### src/rtl/instruction_sequencer_pkg.sv
// ============================================================================
// Module : instruction_sequencer_pkg
// Brief  : Shared opcode, lane and state definitions for the SIMD sequencer.
// Rev    : 1.0  initial release
// ============================================================================
`default_nettype none

package instruction_sequencer_pkg;

    localparam int          LANES      = 4;
    localparam int          LANE_W     = 2;
    localparam logic [3:0]  OPC_BRANCH = 4'hF;
    localparam logic [3:0]  OPC_HALT   = 4'hE;
    localparam int          SERIAL_BIT = 27;
    localparam int          OPC_MSB    = 31;
    localparam int          OPC_LSB    = 28;

    typedef enum logic [1:0] {
        ST_RUN  = 2'd0,
        ST_LANE = 2'd1,
        ST_HALT = 2'd2
    } seq_state_t;

    typedef struct packed {
        logic is_branch;
        logic is_halt;
        logic is_serial;
    } decode_t;

endpackage

`default_nettype wire

### src/rtl/instruction_sequencer_if.sv
// ============================================================================
// Module : instruction_sequencer_if
// Brief  : Fetch/PC-control/issue bundle between sequencer, PC and execute.
// Rev    : 1.0  initial release
// ============================================================================
`default_nettype none

interface instruction_sequencer_if #(
    parameter int ADDR_W  = 8,
    parameter int INSTR_W = 32
);
    logic [INSTR_W-1:0] instr_in;
    logic               exec_ready;
    logic               vector;
    logic [1:0]         offset;
    logic               jump_enable;
    logic [ADDR_W-1:0]  jump_address;
    logic               issue_valid;
    logic [INSTR_W-1:0] issue_instr;
    logic [1:0]         issue_lane;
    logic               issue_all_lanes;
    logic               halted;

    modport master (
        input  instr_in, exec_ready,
        output vector, offset, jump_enable, jump_address,
        output issue_valid, issue_instr, issue_lane, issue_all_lanes, halted
    );

    modport slave (
        output instr_in, exec_ready,
        input  vector, offset, jump_enable, jump_address,
        input  issue_valid, issue_instr, issue_lane, issue_all_lanes, halted
    );
endinterface

`default_nettype wire

### src/rtl/instruction_sequencer.sv
// ============================================================================
// Module : instruction_sequencer
// Brief  : Decodes fetched instructions, steers program_counter, issues
//          vector or lane-serial work to execute. Rev 1.0 initial release.
// ============================================================================
`default_nettype none

module instruction_sequencer
    import instruction_sequencer_pkg::*;
#(
    parameter int ADDR_W  = 8,
    parameter int INSTR_W = 32
) (
    input  wire logic                  clk,
    input  wire logic                  reset,
    instruction_sequencer_if.master    bus
);

    localparam logic [LANE_W-1:0] c_lane_last = LANE_W'(LANES - 1);

    function automatic decode_t decode(input logic [INSTR_W-1:0] instr);
        decode_t d;
        d.is_branch = (instr[OPC_MSB:OPC_LSB] == OPC_BRANCH);
        d.is_halt   = (instr[OPC_MSB:OPC_LSB] == OPC_HALT);
        d.is_serial = instr[SERIAL_BIT] && !d.is_branch && !d.is_halt;
        return d;
    endfunction

    seq_state_t         r_state,  w_state_nxt;
    logic [LANE_W-1:0]  r_lane_cnt, w_lane_nxt;
    logic               r_issue_valid, w_issue_valid_nxt;
    logic [INSTR_W-1:0] r_issue_instr, w_issue_instr_nxt;
    logic [1:0]         r_issue_lane,  w_issue_lane_nxt;
    logic               r_issue_all,   w_issue_all_nxt;
    logic               r_halted,      w_halted_nxt;
    decode_t            w_dec;

    assign w_dec = decode(bus.instr_in);

    always_ff @(posedge clk or negedge reset) begin
        if (!reset) begin
            r_state       <= ST_RUN;
            r_lane_cnt    <= '0;
            r_issue_valid <= 1'b0;
            r_issue_instr <= '0;
            r_issue_lane  <= '0;
            r_issue_all   <= 1'b0;
            r_halted      <= 1'b0;
        end else begin
            r_state       <= w_state_nxt;
            r_lane_cnt    <= w_lane_nxt;
            r_issue_valid <= w_issue_valid_nxt;
            r_issue_instr <= w_issue_instr_nxt;
            r_issue_lane  <= w_issue_lane_nxt;
            r_issue_all   <= w_issue_all_nxt;
            r_halted      <= w_halted_nxt;
        end
    end

    // Without exec_ready everything holds, so a stalled lane is neither lost nor replayed.
    always_comb begin
        w_state_nxt       = r_state;
        w_lane_nxt        = r_lane_cnt;
        w_issue_valid_nxt = r_issue_valid;
        w_issue_instr_nxt = r_issue_instr;
        w_issue_lane_nxt  = r_issue_lane;
        w_issue_all_nxt   = r_issue_all;
        w_halted_nxt      = r_halted;
        if (bus.exec_ready) begin
            case (r_state)
                ST_RUN: begin
                    if (w_dec.is_branch) begin
                        w_issue_valid_nxt = 1'b0;
                    end else if (w_dec.is_halt) begin
                        w_issue_valid_nxt = 1'b0;
                        w_halted_nxt      = 1'b1;
                        w_state_nxt       = ST_HALT;
                    end else begin
                        w_issue_valid_nxt = 1'b1;
                        w_issue_instr_nxt = bus.instr_in;
                        w_issue_lane_nxt  = 2'd0;
                        w_issue_all_nxt   = !w_dec.is_serial;
                        if (w_dec.is_serial) begin
                            w_lane_nxt  = LANE_W'(1);
                            w_state_nxt = ST_LANE;
                        end
                    end
                end
                ST_LANE: begin
                    w_issue_valid_nxt = 1'b1;
                    w_issue_instr_nxt = bus.instr_in;
                    w_issue_lane_nxt  = r_lane_cnt;
                    w_issue_all_nxt   = 1'b0;
                    if (r_lane_cnt == c_lane_last) begin
                        w_lane_nxt  = '0;
                        w_state_nxt = ST_RUN;
                    end else begin
                        w_lane_nxt  = r_lane_cnt + LANE_W'(1);
                    end
                end
                ST_HALT: begin
                    w_issue_valid_nxt = 1'b0;
                    w_halted_nxt      = 1'b1;
                end
                default: begin
                    w_state_nxt = ST_RUN;
                    w_lane_nxt  = '0;
                end
            endcase
        end
    end

    // PC control is gated by reset so program_counter never sees a jump while held.
    always_comb begin
        bus.vector       = 1'b0;
        bus.offset       = 2'd0;
        bus.jump_enable  = 1'b0;
        bus.jump_address = '0;
        if (reset) begin
            bus.offset = r_lane_cnt;
            if (bus.exec_ready) begin
                case (r_state)
                    ST_RUN: begin
                        if (w_dec.is_branch) begin
                            bus.jump_enable  = 1'b1;
                            bus.jump_address = bus.instr_in[ADDR_W-1:0];
                        end else if (!w_dec.is_halt && !w_dec.is_serial) begin
                            bus.vector = 1'b1;
                        end
                    end
                    ST_LANE: bus.vector = (r_lane_cnt == c_lane_last);
                    default: bus.vector = 1'b0;
                endcase
            end
        end
    end

    assign bus.issue_valid     = r_issue_valid;
    assign bus.issue_instr     = r_issue_instr;
    assign bus.issue_lane      = r_issue_lane;
    assign bus.issue_all_lanes = r_issue_all;
    assign bus.halted          = r_halted;

endmodule

`default_nettype wire

### src/flat_wrapper.sv
// flat-port wrapper written by rule: the top's interface ports become plain ports
module instruction_sequencer_flat import instruction_sequencer_pkg::*;
#(
    parameter int ADDR_W  = 8,
    parameter int INSTR_W = 32
)
  (clk, reset, bus_instr_in, bus_exec_ready, bus_vector, bus_offset, bus_jump_enable, bus_jump_address, bus_issue_valid, bus_issue_instr, bus_issue_lane, bus_issue_all_lanes, bus_halted);
  instruction_sequencer_if #(.ADDR_W(ADDR_W), .INSTR_W(INSTR_W)) bus_i ();
  input  wire logic clk;
  input  wire logic reset;
  input wire logic [$bits(bus_i.instr_in)-1:0] bus_instr_in;
  input wire logic [$bits(bus_i.exec_ready)-1:0] bus_exec_ready;
  output wire logic [$bits(bus_i.vector)-1:0] bus_vector;
  output wire logic [$bits(bus_i.offset)-1:0] bus_offset;
  output wire logic [$bits(bus_i.jump_enable)-1:0] bus_jump_enable;
  output wire logic [$bits(bus_i.jump_address)-1:0] bus_jump_address;
  output wire logic [$bits(bus_i.issue_valid)-1:0] bus_issue_valid;
  output wire logic [$bits(bus_i.issue_instr)-1:0] bus_issue_instr;
  output wire logic [$bits(bus_i.issue_lane)-1:0] bus_issue_lane;
  output wire logic [$bits(bus_i.issue_all_lanes)-1:0] bus_issue_all_lanes;
  output wire logic [$bits(bus_i.halted)-1:0] bus_halted;
  assign bus_i.instr_in = bus_instr_in;
  assign bus_i.exec_ready = bus_exec_ready;
  assign bus_vector = bus_i.vector;
  assign bus_offset = bus_i.offset;
  assign bus_jump_enable = bus_i.jump_enable;
  assign bus_jump_address = bus_i.jump_address;
  assign bus_issue_valid = bus_i.issue_valid;
  assign bus_issue_instr = bus_i.issue_instr;
  assign bus_issue_lane = bus_i.issue_lane;
  assign bus_issue_all_lanes = bus_i.issue_all_lanes;
  assign bus_halted = bus_i.halted;
  instruction_sequencer #(.ADDR_W(ADDR_W), .INSTR_W(INSTR_W)) u_core (.clk(clk), .reset(reset), .bus(bus_i));
endmodule
### config.mk
export PLATFORM = ihp-sg13g2
export DESIGN_NAME = instruction_sequencer_flat
export DESIGN_NICKNAME = d
export VERILOG_FILES = /design/src/rtl/instruction_sequencer_pkg.sv /design/src/rtl/instruction_sequencer_if.sv /design/src/rtl/instruction_sequencer.sv /design/src/flat_wrapper.sv
export SDC_FILE = /design/constraint.sdc
export NUM_CORES = 1
export LEC_CHECK = 0
export BUFFER_PORTS_ARGS = -buffer_cell sg13g2_buf_1
export CAP_MARGIN = 40
export CELL_PAD_IN_SITES_DETAIL_PLACEMENT = 0
export CELL_PAD_IN_SITES_GLOBAL_PLACEMENT = 1
export CORE_MARGIN = 25
export CORE_UTILIZATION = 41
export DETAILED_ROUTE_END_ITERATION = 12
export GPL_ROUTABILITY_DRIVEN = 1
export GPL_TIMING_DRIVEN = 0
export PLACE_DENSITY = 0.95
export SYNTH_ARGS = -nofsm -noshare
export SYNTH_HDL_FRONTEND = slang
export SYNTH_SLANG_ARGS = --single-unit
### constraint.sdc
create_clock -name clk -period 1.55 [get_ports clk]
set_input_delay 0.2325 -clock clk [delete_from_list [all_inputs] [get_ports clk]]
set_output_delay 0.2325 -clock clk [all_outputs]
set_load 0.03 [all_outputs]
==> metrics.md, run 1 <==
| Metric | Value |
|---|---|
| Sequential share of the synthesized area | 0.624 |
| Initial antenna violation count | 0 |
| Max-fanout violation count | 0 |
| Die width | 139 um |
| Setup CP Type | reg2out |
| Clock Pin Slew Worst Setup and Hold Paths | 0.04 ns |
| Drt drc | 0 |
| Mapped cell area | 3220 um2 |
| Yosys Warn Count | 1 |
| First-pass GRT wire length | 10.9 mm |
| CTS Buffer Depth | 2 |
| Compound-cell area share of the yosys netlist | 0.0557 |
| Slew @ Worst Pin | 0.254 ns |
| Clk Latency, worst-skew pair | 0.23 ns |
| Fmax | 691 MHz |
| Final hold slack | 0.189 ns |
| I/O pin cnt | 84 |
| Final WL | 7.34 mm |
| Antenna Nets Post-Route | 0 |
| Via/cell ratio | 5.46 |
| Well tap count | 0 |
| Fin. Hold Viols | 0 |
| DR vias | 1387 |
| Hpwl dp | 6.13 mm |
| CTS tree | built |
| Fin nets | 284 |
| Mux contribution to synthesized area | 0.170 |
| CTS root buffer | buf_4 |
| Largest net degree at the start of global routing | 9 |
| Cell Pwr Density | 506 nW/um2 |
| # rows | 23 |
| IO buf count | 83 |
| WL/cell | 28.9 um |
| Post-synthesis xor/xnor area fraction | 0 |
| Final min period | 1.45 ns |
| FF-to-FF path depth | 5 |
| Final Skew | 0.00280 ns |
| Placed Cells | 238 |
| CP Data Required Time | 1.32 ns |
| Setup crit end kind | output port |
| Post-Syn Instances | 142 |
| PnR worst setup slack | 0.102 ns |
| Core Region | 7640 um2 |
| Non-Filler Instances | 254 |
| Final setup vio count | 0 |
| DIE HEIGHT | 139 um |
| Ant. Diodes | 0 |
| DR pass1 iterations | 4 |
| Flops & latches, synth | 41 |
| Area of the multi-input gates | 1090 um2 |
| Status | finished, final reports clean |
| VDD IR-drop max | 4.49 mV |
| First DRT Iteration DRCs | 39 |
| Max-cap violations | 0 |
| Initial Utilization | 0.422 |
| P_leak | 238 nW |
| Final Cycle Share | 0.934 |
| Slew Limit Fails | 0 |
| Worst hold stages | 2 |
| Syn_nets | 177 |
| Max-slew headroom | 0.899 |
| Largest family of logic cells by synthesized area | multiplexers |
| Most frequent cells in the layout | 85 x buf_1, 41 x dfrbpq_1, 28 x mux2_1, 18 x inv_1, 13 x buf_2 |
| Share of cells above drive strength 1 | 0.122 |
| Crit path launch type | register |
| Die Area | 19200 um2 |
| Vias in the first global route | 1501 |
| Commonest non-fill, non-tap cell in the layout | buf_1 |
| Syn-to-layout area delta | 27.7% |
| CTS Buf Count | 9 |
| Hold Crit Class | in2reg |
| Remaining Overflow, GRT | 0 |
| Filler Cell Count | 443 |
| Synth Area per Inst | 22.7 um2 |
| Clock Sink Count | 41 |
| Gr usage total | 0.0522 |
| Simple-gate share of the synthesized area | 0.112 |
| Flop-to-flop setup slack | 0.32 ns |
| Crit Path Max Fanout | 8 |
| Final GP Congestion | 0.590 |
| Synth unique cells | 27 |
| Register cell area after layout | 2010 um2 |
| Pre-CTS setup slack | -0.248 ns |
| H-tree depth | 3 |
| Worst Path Arrival | 1.22 ns |
-- per-stage QoR --
stage / setup TNS, ns / utilization / instance area, um2 / total power [mW]
floorplan: 0 / - / 3220 / 1.56
global placement: -6.41 / 0.501 / 3820 / 1.63
detailed placement: -1.97 / 0.513 / 3920 / 1.63
CTS: 0 / 0.535 / 4080 / 2.10
global route: -0.00524 / 0.539 / 4110 / 2.15
finish: 0 / 0.539 / 4110 / 2.08
-- layout make-up --
cell class / instances / area share
Sequential cell: 41 / 0.488
Multi-Input combinational cell: 85 / 0.265
Timing Repair Buffer: 96 / 0.176
Clock buffer: 9 / 0.0318
Buffer: 5 / 0.0154
Inverter: 11 / 0.0146
Clock inverter: 7 / 0.00926
-- cells by family after synthesis --
logic type	Yosys count
DFF	41
and+or+nand+nor	38
muxes	30
AOI/OAI and AO/OA	17
buffers and inverters	16
-- metal layers --
| layer | up-vias | track usage | wire length, um |
|---|---|---|---|
| Metal1 | 741 | - | - |
| Metal2 | 646 | 0.128 | 4000 |
| Metal3 | 0 | 0.0852 | 3350 |
| Metal4 | 0 | 0 | 0 |
| Metal5 | - | 0 | 0 |
-- sequential cells by signal, indices dropped and copies added, names as in the netlist --
| signal | flops |
|---|---|
| u_core.bus.issue_valid | 1 |
| u_core.bus.issue_lane | 2 |
| u_core.r_state | 2 |
| u_core.bus.halted | 1 |
| u_core.bus.issue_instr | 32 |
| u_core.r_lane_cnt | 2 |
| u_core.bus.issue_all_lanes | 1 |
-- power by group --
part           switching [mW]  internal [mW]
Clock                   0.240          0.227
Combinational          0.0955         0.0536
Sequential             0.0128           1.45
-- final timing paths --
kind | endpoint | from
setup / recovery | bus_jump_address[5] | u_core.r_state[0]
hold / removal | u_core.bus.issue_instr[22] | bus_instr_in[22]
setup reg to reg | u_core.bus.issue_instr[15] | u_core.r_state[1]
hold reg to reg | u_core.bus.issue_instr[29] | u_core.bus.issue_instr[29]
max in group asynchronous | u_core.bus.issue_instr[15] | reset
min in group asynchronous | u_core.bus.issue_valid | reset
-- synthesized netlist by cell type --
cell,instances,area share
nand4_1,1,0.0034
a22oi_1,6,0.020
nor2b_1,3,0.0085
and3_1,1,0.0039
nand2b_2,1,0.0045
nand3b_1,2,0.0079
a21oi_2,1,0.0045
and2_1,11,0.031
nand2_1,6,0.014
dfrbpq_1,41,0.62
inv_1,11,0.019
nor2b_2,1,0.0039
nand3_1,5,0.014
buf_2,2,0.0056
nor2_1,4,0.0090
mux2_1,28,0.16
nor4_2,1,0.0068
a21oi_1,1,0.0028
buf_1,1,0.0023
o21ai_1,7,0.020
a21o_1,1,0.0039
nor3_1,1,0.0028
nand2b_1,1,0.0028
buf_4,1,0.0045
buf_8,1,0.0073
a221oi_1,1,0.0045
mux2_2,2,0.012
-- timing repair --
action                     4_1_cts  5_1_grt
setup buffers                    0        2
resized for setup                4        9
hold buffers                     0        0
hold endpoints to repair         0        0
setup endpoints to repair        9        9
pin swaps                        0        1
-- worst max-delay path, stage by stage (launching register included) --
cell,delay (ns)
dfrbpq_1,0.20
buf_1,0.09
buf_2,0.12
nor4_2,0.20
buf_2,0.16
and2_1,0.11
buf_2,0.11
Note: power is estimated with default switching activity, not from simulation.
==> run 2: changes to the inputs <==
- CORE_UTILIZATION: 41 -> 38
- PLACE_DENSITY: 0.95 -> 0.91
- clock period: 1.55 -> 1.6 ns (I/O delays scaled with it)
==> run 2 against run 1 <==
Against the previous run: final cell count fell by 0.79%; core utilization decreased by 2.3 points; first-iteration DRC count rose by 51%; via count about the same; final area decreased by 0.57%; wire length rose by 5.2%; hold slack better by 0.013 ns; clock power about the same; sequential cell count unchanged; register-to-register slack better by 0.02 ns; critical endpoint is now bus_jump_address[4].
==> metrics.md, run 2 (synthesized netlist as in run 1, its figures left out) <==
| Metric | Value |
|---|---|
| Setup crit end kind | output port |
| Max-fanout violation count | 0 (unchanged) |
| Hold path endpoint | u_core.bus.issue_instr[25] |
| First DRT Iteration DRCs | 59 (+51%) |
| Fmax | 688 MHz |
| FF-to-FF path depth | 5 (unchanged) |
| RSZ-0062 raised after global routing | no |
| Non-Filler Instances | 252 (-0.79%) |
| Final Skew | 0.00656 ns (+0.00376 ns) |
| CTS Buffer Depth | 2 (unchanged) |
| Drt drc | 0 (unchanged) |
| CTS root buffer | buf_4 |
| Final core utilization | 0.516 (-0.0228) |
| Initial Utilization | 0.406 (-0.0155) |
| Initial antenna violation count | 0 (unchanged) |
| P_leak | 258 nW (+8.5%) |
| Clock Pin Slew Worst Setup and Hold Paths | 0.05 ns (about the same) |
| Final min period | 1.45 ns |
| Largest net degree at the start of global routing | 9 (unchanged) |
| Worst hold stages | 2 (unchanged) |
| Syn-to-layout area delta | 27.0% |
| Final instance area | 4090 um2 (-0.57%) |
| DR pass1 iterations | 4 (unchanged) |
| Commonest non-fill, non-tap cell in the layout | buf_1 |
| Antenna Nets Post-Route | 0 (unchanged) |
| Setup bufs post-CTS | 0 (unchanged) |
| Slew @ Worst Pin | 0.323 ns (+0.0690 ns) |
| Clk Latency, worst-skew pair | 0.23 ns (about the same) |
| Placed Cells | 237 (-0.42%) |
| Vias in the first global route | 1517 (+1.1%) |
| Final GP Congestion | 0.574 (-2.6%) |
| H-tree depth | 3 (unchanged) |
| Slew Limit Fails | 0 (unchanged) |
| Pre-CTS setup slack | -0.136 ns (+0.112 ns) |
| Cell Pwr Density | 497 nW/um2 (-1.9%) |
| Final setup vio count | 0 (unchanged) |
| Post-DP Area | 3910 um2 (-0.19%) |
| Via/cell ratio | 5.50 (+0.72%) |
| Routed wl Metal4 | 71 um (+71 um) |
| DR vias | 1386 (-0.072%) |
| I/O pin cnt | 84 (unchanged) |
| # rows | 23 (unchanged) |
| Fin nets | 282 (-0.70%) |
| Share of cells above drive strength 1 | 0.0913 (-0.0308) |
| Flop-to-flop setup slack | 0.34 ns (+0.02 ns) |
| CP Data Required Time | 1.36 ns (+0.04 ns) |
| PnR worst setup slack | 0.147 ns (+0.0450 ns) |
| CTS Buf Count | 9 (unchanged) |
| Worst Path Arrival | 1.21 ns (about the same) |
| Status | finished, final reports clean |
| Max reg flops | 32 (unchanged) |
| Core Region | 7930 um2 (+3.8%) |
| Final Power | 2.03 mW (-2.5%) |
| Reg-to-Reg End | u_core.bus.issue_instr[10] |
| WL/cell | 30.6 um (+6.0%) |
| Final hold slack | 0.202 ns (+0.0129 ns) |
| Sum Neg Setup Slack | 0 ns (unchanged) |
| Die width | 142 um (+2.5%) |
| Hpwl dp | 6.39 mm (+4.1%) |
| Final WL | 7.72 mm (+5.2%) |
| First-pass GRT wire length | 11.5 mm (+5.0%) |
| Well tap count | 0 (unchanged) |
| Setup CP Type | reg2out |
| Highest routed layer | Metal4 |
| CTS tree | built |
| Hold Crit Start | bus_instr_in[25] |
| Die Area | 20200 um2 (+5.0%) |
| Metal2 Wirelength | 3.88 mm (-2.9%) |
| Clock Sink Count | 41 (unchanged) |
| Gr usage total | 0.0542 (+0.00196) |
| VDD IR-drop max | 2.69 mV (-40%) |
| Ant. Diodes | 0 (unchanged) |
| Crit path launch type | register |
| Metal3 Wirelength | 3.77 mm (+13%) |
| Hold Crit Class | in2reg |
| Final Cycle Share | 0.908 |
| DIE HEIGHT | 142 um (+2.5%) |
| Worst r2r src | u_core.r_state[1] |
| Max-cap violations | 0 (unchanged) |
| Remaining Overflow, GRT | 0 (unchanged) |
| Crit Path Max Fanout | 8 (unchanged) |
| IO buf count | 83 (unchanged) |
| Most frequent cells in the layout | 91 x buf_1, 41 x dfrbpq_1, 28 x mux2_1, 18 x inv_1, 12 x buf_4 |
| Max-slew headroom | 0.871 (-0.0275) |
| Fin. Hold Viols | 0 (unchanged) |
-- run 2: power breakdown --
part / total (mW) / switching [mW] / internal [mW]
Combinational: 0.144 / 0.0921 / 0.0519
Clock: 0.467 / 0.246 / 0.220
Sequential: 1.42 / 0.0124 / 1.41
Total: 2.03 / 0.351 / 1.68
-- run 2: area by class of cell --
type                       count  area, um2
fill                         463       3840
sequential                    41       2010
multi-input combinational     85       1090
timing repair buffer          94        700
clock buffer                   9        131
buffer                         5       63.5
inverter                      11       59.9
clock inverter                 7       38.1
-- run 2: repair_timing --
item                       CTS  global route
pin swaps                    0             1
setup endpoints to repair    8             9
gates resized for setup      3             3
hold endpoints to repair     0             0
hold buffers                 0             0
-- run 2: how the worst max path moves through the flow --
stage / end / cells after the start / slack [ns] / start
3_5_place_dp: bus_jump_address[4] / 8 / -0.14 / reset
6_report: bus_jump_address[4] / 6 / 0.15 / u_core.r_state[0]
5_1_grt: bus_jump_address[6] / 6 / 0.02 / u_core.r_state[0]
2_1_floorplan: bus_jump_address[0] / 4 / 0.30 / bus_instr_in[31]
3_3_place_gp: bus_jump_address[4] / 5 / -0.68 / reset
4_1_cts: bus_jump_address[4] / 7 / 0.04 / reset
-- run 2: routing by layer --
layer,vias to the layer above,global-route usage
Metal2,633,0.126
Metal5,-,0
Metal4,0,0
Metal1,739,-
Metal3,14,0.0938
-- run 2: worst max-delay path: stages (launching register included) --
cell and delay (ns):
dfrbpq_1 0.19, buf_1 0.09, buf_2 0.13, nor4_2 0.17, buf_4 0.16, and2_1 0.09, buf_1 0.15
==> run 3: changes to the inputs <==
- PLACE_DENSITY: 0.91 -> 0.81
==> run 3 against run 2 <==
Against the previous run: via count decreased by 0.43%; combinational power about the same; sequential cell count unchanged; wire length decreased by 3.3%; first-iteration DRC count increased by 3.4%; worst setup slack got worse by 0.0089 ns; critical path depth unchanged; clock power decreased by 1%; total power decreased by 0.30%; final cell count unchanged; final area about the same; maximum frequency decreased by 0.61%; largest cell class unchanged; largest power group unchanged.
==> metrics.md, run 3 (synthesized netlist as in run 1, its figures left out) <==
| Metric | Value |
|---|---|
| GR Layer Usage Metal4 | 0 (unchanged) |
| Largest net degree at the start of global routing | 9 (unchanged) |
| Syn-to-layout area delta | 26.9% (about the same) |
| Clock Pin Slew Worst Setup and Hold Paths | 0.05 ns (about the same) |
| Clk Latency, worst-skew pair | 0.23 ns (about the same) |
| CTS Buffer Depth | 2 (unchanged) |
| Setup bufs post-CTS | 0 (unchanged) |
| Final min period | 1.46 ns (+0.00891 ns) |
| Sw frac | 0.170 (-0.00252) |
| Via/cell ratio | 5.48 (-0.43%) |
| CTS Buf Count | 9 (unchanged) |
| Fin. Hold Viols | 0 (unchanged) |
| # rows | 23 (unchanged) |
| Sequential Power Share | 0.701 (+0.002) |
| # hold bufs at CTS | 0 (unchanged) |
| RSZ-0062 raised after global routing | no |
| Worst path slowest cell | dfrbpq_1 |
| CP Cell Sequence | buf_1, buf_2, nor4_2, buf_2, and2_1, buf_1 |
| DIE HEIGHT | 142 um (unchanged) |
| Cell-internal power | 1.68 mW (about the same) |
| Fmax | 684 MHz (-0.61%) |
| Slew @ Worst Pin | 0.270 ns (-0.0537 ns) |
| Core Region | 7930 um2 (unchanged) |
| Worst setup path end | bus_jump_address[0] |
| Final Power | 2.03 mW (-0.30%) |
| CP Buf/Inv Count | 4 (unchanged) |
| Final GP Congestion | 0.520 (-9.5%) |
| First-pass GRT wire length | 10.9 mm (-5.2%) |
| GR peak layer | Metal2 |
| Well tap count | 0 (unchanged) |
| Most frequent cells in the layout | 90 x buf_1, 41 x dfrbpq_1, 28 x mux2_1, 18 x inv_1 |
| Final setup vio count | 0 (unchanged) |
| Gate power share | 0.071 (about the same) |
| Gr usage total | 0.0517 (-0.00253) |
| Sum Neg Setup Slack | 0 ns (unchanged) |
| Antenna Nets Post-Route | 0 (unchanged) |
| Fin nets | 282 (unchanged) |
| GR Layer Usage Metal3 | 0.0778 (-0.0160) |
| Die Area | 20200 um2 (unchanged) |
| Sw power | 0.345 mW (-1.8%) |
| DR vias | 1380 (-0.43%) |
| Commonest non-fill, non-tap cell in the layout | buf_1 |
| FF-to-FF path depth | 5 (unchanged) |
| Cell Pwr Density | 496 nW/um2 (-0.21%) |
| Final Skew | 0.00414 ns (-0.00242 ns) |
| Largest delay contributor family on the critical path | buffers and inverters |
| Total stage count of the critical path | 6 (unchanged) |
| Slew Limit Fails | 0 (unchanged) |
| Post_cts resized | 2 (-1) |
| Final WL | 7.46 mm (-3.3%) |
| Clock Sink Count | 41 (unchanged) |
| Max-cap violations | 0 (unchanged) |
| IO buf count | 83 (unchanged) |
| Crit Path Max Fanout | 8 (unchanged) |
| Clock network fraction of total power | 0.227 (-0.003) |
| Hold Crit Class | in2reg |
| CP Data Required Time | 1.36 ns (about the same) |
| Placed Cells | 237 (unchanged) |
| Remaining Overflow, GRT | 0 (unchanged) |
| Status | finished, final reports clean |
| WL/cell | 29.6 um (-3.3%) |
| CTS tree | built |
| Max reg flops | 32 (unchanged) |
| Share of cells above drive strength 1 | 0.0952 (+0.00397) |
| Worst Path Arrival | 1.22 ns (about the same) |
| Filler Cell Count | 468 (+1.1%) |
| Max-fanout violation count | 0 (unchanged) |
| Die width | 142 um (unchanged) |
| DR pass1 iterations | 4 (unchanged) |
| Reg-to-Reg End | u_core.bus.issue_instr[12] |
| Crit path launch type | register |
| Hpwl dp | 6.16 mm (-3.5%) |
| Max-slew headroom | 0.893 (+0.0214) |
| First DRT Iteration DRCs | 61 (+3.4%) |
| Flop-to-flop setup slack | 0.35 ns (about the same) |
| Crit path largest cell delay | 0.19 ns (about the same) |
| CP Launch Point | u_core.r_state[0] |
| Vias in the first global route | 1489 (-1.8%) |
| Initial Utilization | 0.406 (unchanged) |
| P_leak | 256 nW (-0.94%) |
| CTS root buffer | buf_4 |
| Initial antenna violation count | 0 (unchanged) |
| I/O pin cnt | 84 (unchanged) |
| Final core utilization | 0.515 (about the same) |
| H-tree depth | 3 (unchanged) |
| Non-Filler Instances | 252 (unchanged) |
| VDD IR-drop max | 4.51 mV (+68%) |
| GR Util Metal2 | 0.136 (+0.00930) |
| Setup CP Type | reg2out |
| Ant. Diodes | 0 (unchanged) |
| Setup crit end kind | output port |
| Final Cycle Share | 0.913 (+0.00557) |
| Drt drc | 0 (unchanged) |
| Worst r2r src | u_core.r_state[1] |
## run 3: worst reg2reg max path, delay by kind of cell (launching register included)
family / cells / stage delay (ns)
simple gates: 1 / 0.19
compound gates: 1 / 0.16
mux: 1 / 0.21
buf+inv: 2 / 0.34
flops: 1 / 0.23
## run 3: through the flow
step / hold WS, ns / area, um2 / worst slack [ns]
3_5_place_dp: 0.277 / 3910 / -0.137
3_3_place_gp: 0.274 / 3820 / -0.657
5_1_grt: 0.174 / 4090 / 0.0220
6_report: 0.199 / 4090 / 0.138
4_1_cts: 0.193 / 4080 / 0.0317
2_1_floorplan: 0.322 / 3220 / 0.296
## run 3: how the worst min path moves through the flow
stage,from,cells past startpoint,endpoint
floorplan,bus_exec_ready,1,u_core.r_lane_cnt[0]
global placement,u_core.bus.halted,1,u_core.bus.halted
detailed placement,u_core.bus.halted,1,u_core.bus.halted
CTS,bus_instr_in[20],2,u_core.bus.issue_instr[20]
global route,bus_instr_in[20],2,u_core.bus.issue_instr[20]
finish,bus_instr_in[17],2,u_core.bus.issue_instr[17]
## run 3: final cells by class
type | instances | area (um2) | area share
Inverter | 11 | 59.9 | 0.0147
Clock inverter | 7 | 38.1 | 0.00933
Timing Repair Buffer | 94 | 697 | 0.171
Multi-Input combinational cell | 85 | 1090 | 0.266
Buffer | 5 | 63.5 | 0.0155
Sequential cell | 41 | 2010 | 0.492
Clock buffer | 9 | 131 | 0.0320
## run 3: power by group through the flow
stage               clock network (mW)  registers (mW)  logic (mW)
floorplan                            0            1.48      0.0293
global placement                     0            1.44       0.142
detailed placement                   0            1.44       0.146
CTS                              0.473            1.42       0.148
global route                     0.511            1.42       0.158
finish                           0.460            1.42       0.145
## run 3: routing by layer
| layer | wire length (um) | up-vias |
|---|---|---|
| Metal2 | 4210 | 625 |
| Metal1 | - | 738 |
| Metal3 | 3180 | 17 |
| Metal4 | 73 | 0 |
| Metal5 | 0 | - |
